## config.mk

```make
export PLATFORM = asap7
export DESIGN_NAME = pipe_stall_ctrl_flat
export DESIGN_NICKNAME = d
export VERILOG_FILES = /design/src/rtl/pipe_stall_ctrl_if.sv /design/src/rtl/pipe_stall_ctrl.sv /design/src/flat_wrapper.sv
export SDC_FILE = /design/constraint.sdc
export NUM_CORES = 1
export LEC_CHECK = 0
export BUFFER_PORTS_ARGS = -buffer_cell BUFx2_ASAP7_75t_R
export CAP_MARGIN = 10
export CORE_MARGIN = 1.5
export CORE_UTILIZATION = 55
export CORNER = BC
export DETAILED_ROUTE_END_ITERATION = 7
export PLACE_DENSITY_LB_ADDON = 0.12
export SETUP_SLACK_MARGIN = 30.0
export SYNTH_ARGS = -nofsm -noshare
export SYNTH_HDL_FRONTEND = slang
export SYNTH_SLANG_ARGS = --single-unit
```

## constraint.sdc

```tcl
# times in ps, capacitances in fF
create_clock -name clk -period 535 [get_ports clk]
set_input_delay 53.5 -clock clk [delete_from_list [all_inputs] [get_ports clk]]
set_output_delay 53.5 -clock clk [all_outputs]
set_load 1 [all_outputs]
```

## src/rtl/pipe_stall_ctrl_if.sv

```systemverilog
// Handshake bundle between the pipeline front end and the stall/flush sequencer.
// The master side reports hazards; the slave side (the sequencer) returns the controls.
interface pipe_stall_ctrl_if;
    // Hazard sources from the pipeline
    logic        ExMemRead;
    logic [4:0]  ExRt;
    logic [4:0]  IdRs;
    logic [4:0]  IdRt;
    logic        IdUsesRt;
    logic        BranchTaken;
    logic        IdMulDiv;
    logic        IdUsesMd;
    logic        ImemReady;

    // Controls returned to the pipeline
    logic        PcWrite;
    logic        IfIdWrite;
    logic        IfFlush;
    logic        IdExBubble;
    logic        MdStart;
    logic        MdBusy;
    logic [31:0] StallCount;

    modport master (
        output ExMemRead, ExRt, IdRs, IdRt, IdUsesRt, BranchTaken, IdMulDiv, IdUsesMd,
               ImemReady,
        input  PcWrite, IfIdWrite, IfFlush, IdExBubble, MdStart, MdBusy, StallCount
    );

    modport slave (
        input  ExMemRead, ExRt, IdRs, IdRt, IdUsesRt, BranchTaken, IdMulDiv, IdUsesMd,
               ImemReady,
        output PcWrite, IfIdWrite, IfFlush, IdExBubble, MdStart, MdBusy, StallCount
    );
endinterface

```

## src/rtl/pipe_stall_ctrl.sv

```systemverilog
// Stall/flush sequencer for the 5-stage front end: load-use, mul/div occupancy,
// branch redirect and imem wait, resolved in a single priority decision.
module pipe_stall_ctrl #(
    parameter int unsigned MD_CYCLES = 32
) (
    input  logic               clk,
    input  logic               rst,
    pipe_stall_ctrl_if.slave   bus
);

    typedef enum logic {
        StRun,
        StMdBusy
    } state_e;

    typedef enum logic [2:0] {
        DecReset,
        DecLoadUse,
        DecMdStruct,
        DecBranch,
        DecAdvance,
        DecImemWait
    } dec_e;

    localparam logic [7:0] MdCntInit = 8'(MD_CYCLES - 1);

    state_e      state_q, state_d;
    logic [7:0]  md_cnt_q, md_cnt_d;
    logic [31:0] stall_count_q, stall_count_d;

    logic load_use;
    logic md_struct;
    dec_e dec;

    logic pc_write;
    logic if_id_write;
    logic if_flush;
    logic id_ex_bubble;
    logic md_start;

    // Hazard detection
    always_comb begin
        load_use  = bus.ExMemRead && (bus.ExRt != 5'd0) &&
                    ((bus.ExRt == bus.IdRs) || (bus.IdUsesRt && (bus.ExRt == bus.IdRt)));
        md_struct = (state_q == StMdBusy) && (bus.IdMulDiv || bus.IdUsesMd);
    end

    // Priority decision; a load-use stall hides the branch since its operands are stale
    always_comb begin
        dec = DecAdvance;
        if (!rst) begin
            dec = DecReset;
        end else if (load_use) begin
            dec = DecLoadUse;
        end else if (md_struct) begin
            dec = DecMdStruct;
        end else if (bus.BranchTaken) begin
            dec = DecBranch;
        end else if (!bus.ImemReady) begin
            dec = DecImemWait;
        end
    end

    always_comb begin
        pc_write     = 1'b0;
        if_id_write  = 1'b0;
        if_flush     = 1'b0;
        id_ex_bubble = 1'b1;
        md_start     = 1'b0;
        unique case (dec)
            DecReset, DecLoadUse, DecMdStruct: begin
                pc_write     = 1'b0;
                if_id_write  = 1'b0;
                if_flush     = 1'b0;
                id_ex_bubble = 1'b1;
            end
            DecBranch: begin
                pc_write     = 1'b1;
                if_id_write  = 1'b1;
                if_flush     = 1'b1;
                id_ex_bubble = 1'b0;
            end
            DecAdvance: begin
                pc_write     = 1'b1;
                if_id_write  = 1'b1;
                if_flush     = 1'b0;
                id_ex_bubble = 1'b0;
                md_start     = bus.IdMulDiv;
            end
            DecImemWait: begin
                // ID still advances; a nop takes the slot of the missing fetch
                pc_write     = 1'b0;
                if_id_write  = 1'b1;
                if_flush     = 1'b1;
                id_ex_bubble = 1'b0;
                md_start     = bus.IdMulDiv;
            end
            default: begin
                pc_write     = 1'b0;
                if_id_write  = 1'b0;
                if_flush     = 1'b0;
                id_ex_bubble = 1'b1;
                md_start     = 1'b0;
            end
        endcase
    end

    // Mul/div occupancy sequencing
    always_comb begin
        state_d  = state_q;
        md_cnt_d = md_cnt_q;
        unique case (state_q)
            StRun: begin
                if (md_start) begin
                    state_d  = StMdBusy;
                    md_cnt_d = MdCntInit;
                end
            end
            StMdBusy: begin
                if (md_cnt_q == 8'd0) begin
                    state_d = StRun;
                end else begin
                    md_cnt_d = md_cnt_q - 8'd1;
                end
            end
            default: begin
                state_d  = StRun;
                md_cnt_d = 8'd0;
            end
        endcase
    end

    always_comb begin
        stall_count_d = stall_count_q;
        if (!pc_write) begin
            stall_count_d = stall_count_q + 32'd1;
        end
    end

    always_ff @(posedge clk or negedge rst) begin
        if (!rst) begin
            state_q       <= StRun;
            md_cnt_q      <= 8'd0;
            stall_count_q <= 32'd0;
        end else begin
            state_q       <= state_d;
            md_cnt_q      <= md_cnt_d;
            stall_count_q <= stall_count_d;
        end
    end

    always_comb begin
        bus.PcWrite    = pc_write;
        bus.IfIdWrite  = if_id_write;
        bus.IfFlush    = if_flush;
        bus.IdExBubble = id_ex_bubble;
        bus.MdStart    = md_start;
        bus.MdBusy     = rst && (state_q == StMdBusy);
        bus.StallCount = stall_count_q;
    end

endmodule

```

## src/flat_wrapper.sv

```systemverilog
// flat-port wrapper written by rule: the top's interface ports become plain ports
module pipe_stall_ctrl_flat 
#(
    parameter int unsigned MD_CYCLES = 32
)
  (clk, rst, bus_ExMemRead, bus_ExRt, bus_IdRs, bus_IdRt, bus_IdUsesRt, bus_BranchTaken, bus_IdMulDiv, bus_IdUsesMd, bus_ImemReady, bus_PcWrite, bus_IfIdWrite, bus_IfFlush, bus_IdExBubble, bus_MdStart, bus_MdBusy, bus_StallCount);
  pipe_stall_ctrl_if bus_i ();
  input  logic clk;
  input  logic rst;
  input wire logic [$bits(bus_i.ExMemRead)-1:0] bus_ExMemRead;
  input wire logic [$bits(bus_i.ExRt)-1:0] bus_ExRt;
  input wire logic [$bits(bus_i.IdRs)-1:0] bus_IdRs;
  input wire logic [$bits(bus_i.IdRt)-1:0] bus_IdRt;
  input wire logic [$bits(bus_i.IdUsesRt)-1:0] bus_IdUsesRt;
  input wire logic [$bits(bus_i.BranchTaken)-1:0] bus_BranchTaken;
  input wire logic [$bits(bus_i.IdMulDiv)-1:0] bus_IdMulDiv;
  input wire logic [$bits(bus_i.IdUsesMd)-1:0] bus_IdUsesMd;
  input wire logic [$bits(bus_i.ImemReady)-1:0] bus_ImemReady;
  output wire logic [$bits(bus_i.PcWrite)-1:0] bus_PcWrite;
  output wire logic [$bits(bus_i.IfIdWrite)-1:0] bus_IfIdWrite;
  output wire logic [$bits(bus_i.IfFlush)-1:0] bus_IfFlush;
  output wire logic [$bits(bus_i.IdExBubble)-1:0] bus_IdExBubble;
  output wire logic [$bits(bus_i.MdStart)-1:0] bus_MdStart;
  output wire logic [$bits(bus_i.MdBusy)-1:0] bus_MdBusy;
  output wire logic [$bits(bus_i.StallCount)-1:0] bus_StallCount;
  assign bus_i.ExMemRead = bus_ExMemRead;
  assign bus_i.ExRt = bus_ExRt;
  assign bus_i.IdRs = bus_IdRs;
  assign bus_i.IdRt = bus_IdRt;
  assign bus_i.IdUsesRt = bus_IdUsesRt;
  assign bus_i.BranchTaken = bus_BranchTaken;
  assign bus_i.IdMulDiv = bus_IdMulDiv;
  assign bus_i.IdUsesMd = bus_IdUsesMd;
  assign bus_i.ImemReady = bus_ImemReady;
  assign bus_PcWrite = bus_i.PcWrite;
  assign bus_IfIdWrite = bus_i.IfIdWrite;
  assign bus_IfFlush = bus_i.IfFlush;
  assign bus_IdExBubble = bus_i.IdExBubble;
  assign bus_MdStart = bus_i.MdStart;
  assign bus_MdBusy = bus_i.MdBusy;
  assign bus_StallCount = bus_i.StallCount;
  pipe_stall_ctrl #(.MD_CYCLES(MD_CYCLES)) u_core (.clk(clk), .rst(rst), .bus(bus_i));
endmodule
```

==> results.toml, run 1 <==
[job]
maxCapViolCount = 0

[final_layout]
fill_cells = 341
nNetsFinal = 354
drive_above_1_share = 0.404
synthToLayoutAreaGrowth_pct = 23.9
antenna_cells = 0

[placed_design]
place_congestion = 0.537
io_buffers = 60
dp_hpwl_microns = 483
pre_cts_slack_ps = 225

[yosys]
synthFlopType = "DFFASRHQNx1"
synth_top_area_cell = "DFFASRHQNx1"
syn_area_sq_um = 34.2
synthArstFlopShare = 1.00
synthDistinctLibCells = 31
synth_seq_cells = 41
synthesis.instances = 229
synth_area_leaders = "DFFASRHQNx1, XNOR2x2, INVx1"
synth_top_area_frac = 0.455
synthTopCellsByCount = "DFFASRHQNx1, INVx1, XNOR2x2"
ys_seq_area_frac = 0.455
yosys_warnings = 1
syn_avg_cell_area_sq_um = 0.149

[floorplanning]
die-area_sq_um = 118
start_util = 0.577
core_area_sq_um = 59.2
io_pins = 61
fp.dieW_microns = 10.9
die_h_microns = 10.9
rows = 28

[cts]
clk_path_buf_depth = 2
htree_levels = 2
clock_latency_ps = 40
post-cts-setup-buffer-count = 0
ctsHoldBuffers = 0
numClockSinks = 41
ctsRootBufferMaster = "BUFx2"
cts_buffers = 5
tritoncts = "done"
post_cts_resized = 0
clkTransAtPathRegs_ps = 29

[timing]
timing.final.ws_setup_ps = 220
setup_tns_ps = 0
finalClockSkew_ps = 4.54
fin_crit_ps = 315
max_freq_mhz = 3180
drv_slew = 0
tightest_slew_ps = 145
maxSlewHeadroom = 0.545
finalHoldViolCount = 0
period_share = 0.588
rsz0062_at_grt = "false"
setup_viol = 0

[detailed_routing]
drt_iter0_markers = 65
vias_per_cell = 6.22
drc = 0
wl_m4_microns = 65
ant_nets = 0
wl_microns = 615
highest_layer = "M5"
num_vias = 2412
wl_m2_microns = 228
dr_wl_m3_microns = 287
dr.pass1.iters = 3
detail_route.wl_per_cell_microns = 1.59

[pwr]
peakVddDrop_mv = 2.17
leakagePower_nw = 24.0
powerDensity_nw_per_um2 = 10000
power.total_mw = 0.424

[critical_path]
startpoint_type = "flip-flop"
end_kind = "output pin"
path_class = "reg -> out"
worstPathRequired_ps = 482
cp_max_fo = 28
critical_path_arrival_ps = 261

[global_route]
grt_pass1_wl_mm = 1.00
grt_max_degree = 45
grt-ovfl-total = 0
grt_pass1_vias = 2171
grt_usage = 0.0630

[worst_hold_path]
min_path_type = "in -> async"

[run_status]
status = "finished clean"
where the power goes:
| group | switching, mW | internal, mW |
|---|---|---|
| logic | 0.0699 | 0.0963 |
| clock network | 0.0400 | 0.0354 |
| registers | 0.0378 | 0.144 |
critical path, cell delays in order (launching register included):
cell and delay, ps:
DFFASRHQNx1 82, OA21x2 33, OAI21x1 9, AO21x1 25, INVx2 40, BUFx2 25
kinds of logic (layout without fill, tap and decap cells):
kind of cell / count (synthesis) / count (layout) / share of synthesized area
AO/OA/AOI/OAI: 31 / 31 / 0.0999
XOR/XNOR: 34 / 34 / 0.160
buffers and inverters: 47 / 110 / 0.0674
flip-flops: 41 / 41 / 0.455
other: 1 / 41 / 0.00128
AND/OR/NAND/NOR: 75 / 75 / 0.216
stage by stage:
stage,utilization,instance area (sq um),hold WS (ps),cells
floorplan,-,35.9,36.6,269
global placement,0.700,41.5,39.5,380
detailed placement,0.700,41.5,39.8,380
CTS,0.715,42.3,39.2,388
global route,0.715,42.3,38.5,388
finish,0.715,42.3,36.2,388
path summary, 6_finish.rpt:
kind	start	endpoint	slack [ps]	cells past startpoint
min in group clk	u_core.md_cnt_q[7]	u_core.md_cnt_q[7]	41	1
worst min register to register	u_core.md_cnt_q[7]	u_core.md_cnt_q[7]	41	1
worst max-delay path	u_core.state_q	bus_PcWrite	220	5
worst max register to register	u_core.state_q	u_core.bus.StallCount[11]	266	6
max in group asynchronous	rst	u_core.bus.StallCount[17]	470	1
worst min-delay path	rst	u_core.md_cnt_q[7]	36	1
metal layers:
layer / vias to the layer above / track usage
M1: 919 / -
M2: 1308 / 0.139
M3: 143 / 0.113
M4: 42 / 0.0319
M5: 0 / 0.0268
M6: 0 / 0
M7: - / 0
layout make-up:
type	count	area [sq um]	share of cell area
multi-input combinational	140	16.3	0.384
tap	56	1.63	0.0386
inverter	42	1.85	0.0437
timing repair buffer	60	4.37	0.103
clock inverter	1	0.102	0.00241
tie	41	1.79	0.0424
clock buffer	7	0.773	0.0183
sequential	41	15.5	0.367
layout by cell type (no fill, tap or decap), drive strengths merged:
cell type	count
NOR2	6
BUF	67
AND3	6
AOI22	1
AOI211	1
OA21	3
OR4	13
OR5	8
OA22	1
INV	43
OR3	18
AO21	10
NAND2	2
TIEHI	41
OR2	4
AO22	1
OAI21	10
AND4	3
AND2	13
DFFASRHQN	41
AND5	2
XNOR2	34
AOI21	4
state kept, by name, summed over array words and instances (netlist names):
register / cells
u_core.state_q: 1
u_core.md_cnt_q: 8
u_core.bus.StallCount: 32
No activity file was read; power rests on OpenSTA's default activity.
==> run 2: changes to the inputs <==
==> constraint.sdc (replaced) <==
# times in ps, capacitances in fF
create_clock -name clk -period 320 [get_ports clk]
set_input_delay 32 -clock clk [delete_from_list [all_inputs] [get_ports clk]]
set_output_delay 32 -clock clk [all_outputs]
set_load 1 [all_outputs]
==> run 2 against run 1 <==
Net effect: combinational power grew 74%; first-iteration DRC count decreased by 57%; final area hardly changed; hold slack lost 20 ps; clock skew down 0.20 ps; global-route usage rose by 0.15 points; total power increased by 62%; clock power rose by 37%; cell count rose by 0.52%; sequential power is 63% higher; die area unchanged; via count down 2.7%; critical path type unchanged; critical endpoint unchanged.
==> results.toml, run 2 (same netlist as run 1, synthesis figures left out) <==
[detailed_routing]
num_vias = 2346
dr_wl_m3_microns = 283
drt_iter0_markers = 28
detail_route.wl_per_cell_microns = 1.57
drc = 0
dr.pass1.iters = 2
wl_microns = 614
ant_nets = 0
vias_per_cell = 6.02
wl_m4_microns = 72
wl_m2_microns = 224

[timing]
fin_crit_ps = 273
drv_slew = 0
finalHoldViolCount = 0
finalClockSkew_ps = 4.34
maxSlewHeadroom = 0.701
rsz0062_at_grt = "false"
max_freq_mhz = 3670
setup_viol = 0
tightest_slew_ps = 95.7
fin_hold_ws_ps = 16.4
period_share = 0.853
timing.final.ws_setup_ps = 47.2
setup_tns_ps = 0

[global_route]
grt_pass1_vias = 2202
grt-ovfl-total = 0
grt_max_degree = 44
grt_usage = 0.0644
grt_pass1_wl_mm = 1.03

[floorplanning]
rows = 28
fp.dieW_microns = 10.9
start_util = 0.577
io_pins = 61
core_area_sq_um = 59.2
die_h_microns = 10.9
die-area_sq_um = 118

[critical_path]
cp_max_fo = 28
critPathBufInv = 3
path_delay_family = "buffers and inverters"
startpoint_type = "flip-flop"
end_kind = "output pin"
cpMaxStageDelayCell = "DFFASRHQNx1"
path_cells = "BUFx3 > OA21x2 > OAI21x1 > AO21x1 > INVx2 > BUFx2"
critical_path_arrival_ps = 241
worstPathRequired_ps = 288
slowest_delay_ps = 43
path_class = "reg -> out"

[cts]
tritoncts = "done"
htree_levels = 2
clk_path_buf_depth = 2
numClockSinks = 41
post_cts_resized = 0
ctsHoldBuffers = 0
clkTransAtPathRegs_ps = 28
ctsRootBufferMaster = "BUFx2"
post-cts-setup-buffer-count = 0
cts_buffers = 5
clock_latency_ps = 40

[pwr]
leakagePower_nw = 24.0
power.total_mw = 0.688
peakVddDrop_mv = 4.16
powerDensity_nw_per_um2 = 16300

[final_layout]
final_common_cell = "BUFx2"
layout_common_cells = "BUFx2, INVx1, DFFASRHQNx1, TIEHIx1, XNOR2x2"
drive_above_1_share = 0.407
largest_reg_flops = 32
nNetsFinal = 356
stdcell_area_sq_um = 42.3
synthToLayoutAreaGrowth_pct = 23.9
antenna_cells = 0

[job]
maxCapViolCount = 0

[placed_design]
place_area_sq_um = 41.6
dp_hpwl_microns = 493
pre_cts_slack_ps = 57.8
io_buffers = 60
place_congestion = 0.521

[worst_hold_path]
min_path_type = "in -> async"

[run_status]
status = "finished clean"
==> run 2: cell count changes in the layout (fill, tap and decap cells not counted) <==
cell / change
INVx3: +1
BUFx12: -1
BUFx2: +1
INVx5: -1
BUFx3: +2
==> run 2: layout make-up <==
type	count	area, sq um
flip-flops and latches	41	15.5
clock buffers	7	0.612
fillers	330	16.9
multi-input cells	140	16.3
tie cells	41	1.79
repair buffers	62	4.55
well taps	56	1.63
clock inverters	1	0.0729
inverters	42	1.85
==> run 2: metrics by stage <==
step            util  cells
6_report       0.715    390
5_1_grt        0.715    390
4_1_cts        0.715    390
3_5_place_dp   0.703    382
3_3_place_gp   0.703    382
2_1_floorplan      -    269
==> run 2: worst paths after layout <==
path	startpoint	endpoint	slack, ps	cells past startpoint
worst min-delay path	rst	u_core.bus.StallCount[19]	16	2
worst max register to register	u_core.bus.StallCount[1]	u_core.bus.StallCount[22]	56	6
min in group clk	bus_IdMulDiv	u_core.state_q	40	3
max in group asynchronous	rst	u_core.bus.StallCount[21]	282	2
worst min register to register	u_core.md_cnt_q[7]	u_core.md_cnt_q[7]	40	1
worst max-delay path	u_core.state_q	bus_PcWrite	47	6
==> run 2: where the power goes <==
part           internal, mW  switching [mW]  total, mW
sequential            0.241          0.0546      0.296
clock                0.0409          0.0621      0.103
combinational         0.163           0.126      0.289
==> run 2: metal layers <==
layer / track usage / part of all wire / up-vias
M6: 0 / 0 / 0
M2: 0.140 / 0.36 / 1217
M5: 0.0244 / 0.054 / 0
M1: - / - / 923
M7: 0 / 0 / -
M3: 0.120 / 0.46 / 167
M4: 0.0326 / 0.12 / 39
==> run 3: changes to the inputs <==
--- a/config.mk
+++ b/config.mk
@@ -11,7 +11,7 @@
 export CORE_UTILIZATION = 55
 export CORNER = BC
 export DETAILED_ROUTE_END_ITERATION = 7
-export PLACE_DENSITY_LB_ADDON = 0.12
+export PLACE_DENSITY = 0.82
 export SETUP_SLACK_MARGIN = 30.0
 export SYNTH_ARGS = -nofsm -noshare
 export SYNTH_HDL_FRONTEND = slang
==> run 3 against run 2 <==
Net effect: count of clock-buffer cells in the layout is the same; critical path type is now reg -> reg; largest cell class unchanged; largest power group unchanged; sequential share of layout area is the same; routed wire length grew 0.65%; maximum frequency grew 5.3%; clock skew shrank 0.30 ps; combinational power is essentially flat; clock power is essentially flat; first-iteration DRC count grew 130%; critical path depth is the same.
==> results.toml, run 3 (same netlist as run 1, synthesis figures left out) <==
[critical_path]
startpoint_type = "flip-flop"
critical_path_arrival_ps = 286
worstPathRequired_ps = 348
path_class = "reg -> reg"
end_kind = "flip-flop"
cp_max_fo = 8

[detailed_routing]
wl_microns = 618
dr_wl_m3_microns = 300
dr.pass1.iters = 2
vias_per_cell = 6.09
drt_iter0_markers = 64
drc = 0
wl_m4_microns = 73
wl_m2_microns = 218
ant_nets = 0
detail_route.wl_per_cell_microns = 1.58
num_vias = 2374

[job]
maxCapViolCount = 0

[timing]
fin_hold_ws_ps = 14.1
finalClockSkew_ps = 4.04
period_share = 0.809
fin_crit_ps = 259
setup_tns_ps = 0
max_freq_mhz = 3860
maxSlewHeadroom = 0.685
setup_viol = 0
finalHoldViolCount = 0
timing.final.ws_setup_ps = 61.0
rsz0062_at_grt = "false"
drv_slew = 0
tightest_slew_ps = 101

[cts]
ctsRootBufferMaster = "BUFx2"
clk_path_buf_depth = 2
tritoncts = "done"
clock_latency_ps = 40
ctsHoldBuffers = 0
post-cts-setup-buffer-count = 0
htree_levels = 2
cts_buffers = 5
clkTransAtPathRegs_ps = 26
numClockSinks = 41
post_cts_resized = 0

[pwr]
powerDensity_nw_per_um2 = 16300
p_sw_frac = 0.355
switchingPower_mw = 0.244
leakagePower_nw = 24.0
pwr-share-comb = 0.421
seqPwrFrac = 0.428
p_int_mw = 0.445
peakVddDrop_mv = 3.20
pwr-share-clk = 0.151
power.total_mw = 0.689

[floorplanning]
io_pins = 61
die_h_microns = 10.9
rows = 28
start_util = 0.577
fp.dieW_microns = 10.9
die-area_sq_um = 118
core_area_sq_um = 59.2

[run_status]
status = "finished clean"

[global_route]
grt_max_degree = 44
grt_pass1_wl_mm = 1.04
grt-ovfl-total = 0
grt_usage = 0.0656
grt_pass1_vias = 2262

[final_layout]
antenna_cells = 0
fill_cells = 338
synthToLayoutAreaGrowth_pct = 23.9
largest_reg_flops = 32
nNetsFinal = 356
layout_common_cells = "BUFx2, INVx1, DFFASRHQNx1, TIEHIx1, XNOR2x2"
final_common_cell = "BUFx2"
drive_above_1_share = 0.407

[placed_design]
dp_hpwl_microns = 494
pre_cts_slack_ps = 58.4
place_congestion = 0.530
io_buffers = 60

[worst_hold_path]
min_path_type = "in -> async"
[run 3: per-stage QoR]
step / std cells / util / instance area (sq um)
floorplan: 269 / - / 35.9
global placement: 382 / 0.703 / 41.6
detailed placement: 382 / 0.703 / 41.6
CTS: 390 / 0.715 / 42.3
global route: 390 / 0.715 / 42.3
finish: 390 / 0.715 / 42.3
[run 3: final cells by class]
| cell class | count | area (sq um) | share of cell area |
|---|---|---|---|
| clock buffers | 7 | 0.612 | 0.0145 |
| repair buffers | 62 | 4.55 | 0.107 |
| clock inverters | 1 | 0.0729 | 0.00172 |
| well taps | 56 | 1.63 | 0.0386 |
| flip-flops and latches | 41 | 15.5 | 0.367 |
| tie cells | 41 | 1.79 | 0.0424 |
| multi-input cells | 140 | 16.3 | 0.384 |
| inverters | 42 | 1.85 | 0.0437 |
[run 3: routing by layer]
metal	GRT usage	part of all wire	vias up
M1	-	-	922
M2	0.134	0.35	1260
M3	0.128	0.49	155
M4	0.0342	0.12	37
M5	0.0247	0.040	0
M6	0	0	0
M7	0	0	-
[run 3: worst paths after layout]
check	to	slack (ps)	start	depth (start not counted)
worst max-delay path	u_core.bus.StallCount[22]	61	u_core.bus.StallCount[1]	6
worst min-delay path	u_core.md_cnt_q[6]	14	rst	2
worst max register to register	u_core.bus.StallCount[22]	61	u_core.bus.StallCount[1]	6
worst min register to register	u_core.md_cnt_q[7]	41	u_core.md_cnt_q[7]	1
max in group asynchronous	u_core.bus.StallCount[10]	279	rst	2
min in group clk	u_core.state_q	39	bus_IdMulDiv	3
[run 3: power groups by stage]
stage / Combinational [mW] / Sequential [mW] / Clock [mW]
finish: 0.290 / 0.295 / 0.104
global route: 0.305 / 0.299 / 0.109
CTS: 0.293 / 0.295 / 0.105
floorplan: 0.226 / 0.295 / 0
detailed placement: 0.292 / 0.301 / 0
global placement: 0.288 / 0.299 / 0
[run 3: critical path, cell delays in order, from the launching register on]
cell         delay (ps)
DFFASRHQNx1          54
OR5x2                46
OR4x2                40
OR2x2                28
OR4x1                35
OR4x1                32
XNOR2x1              10
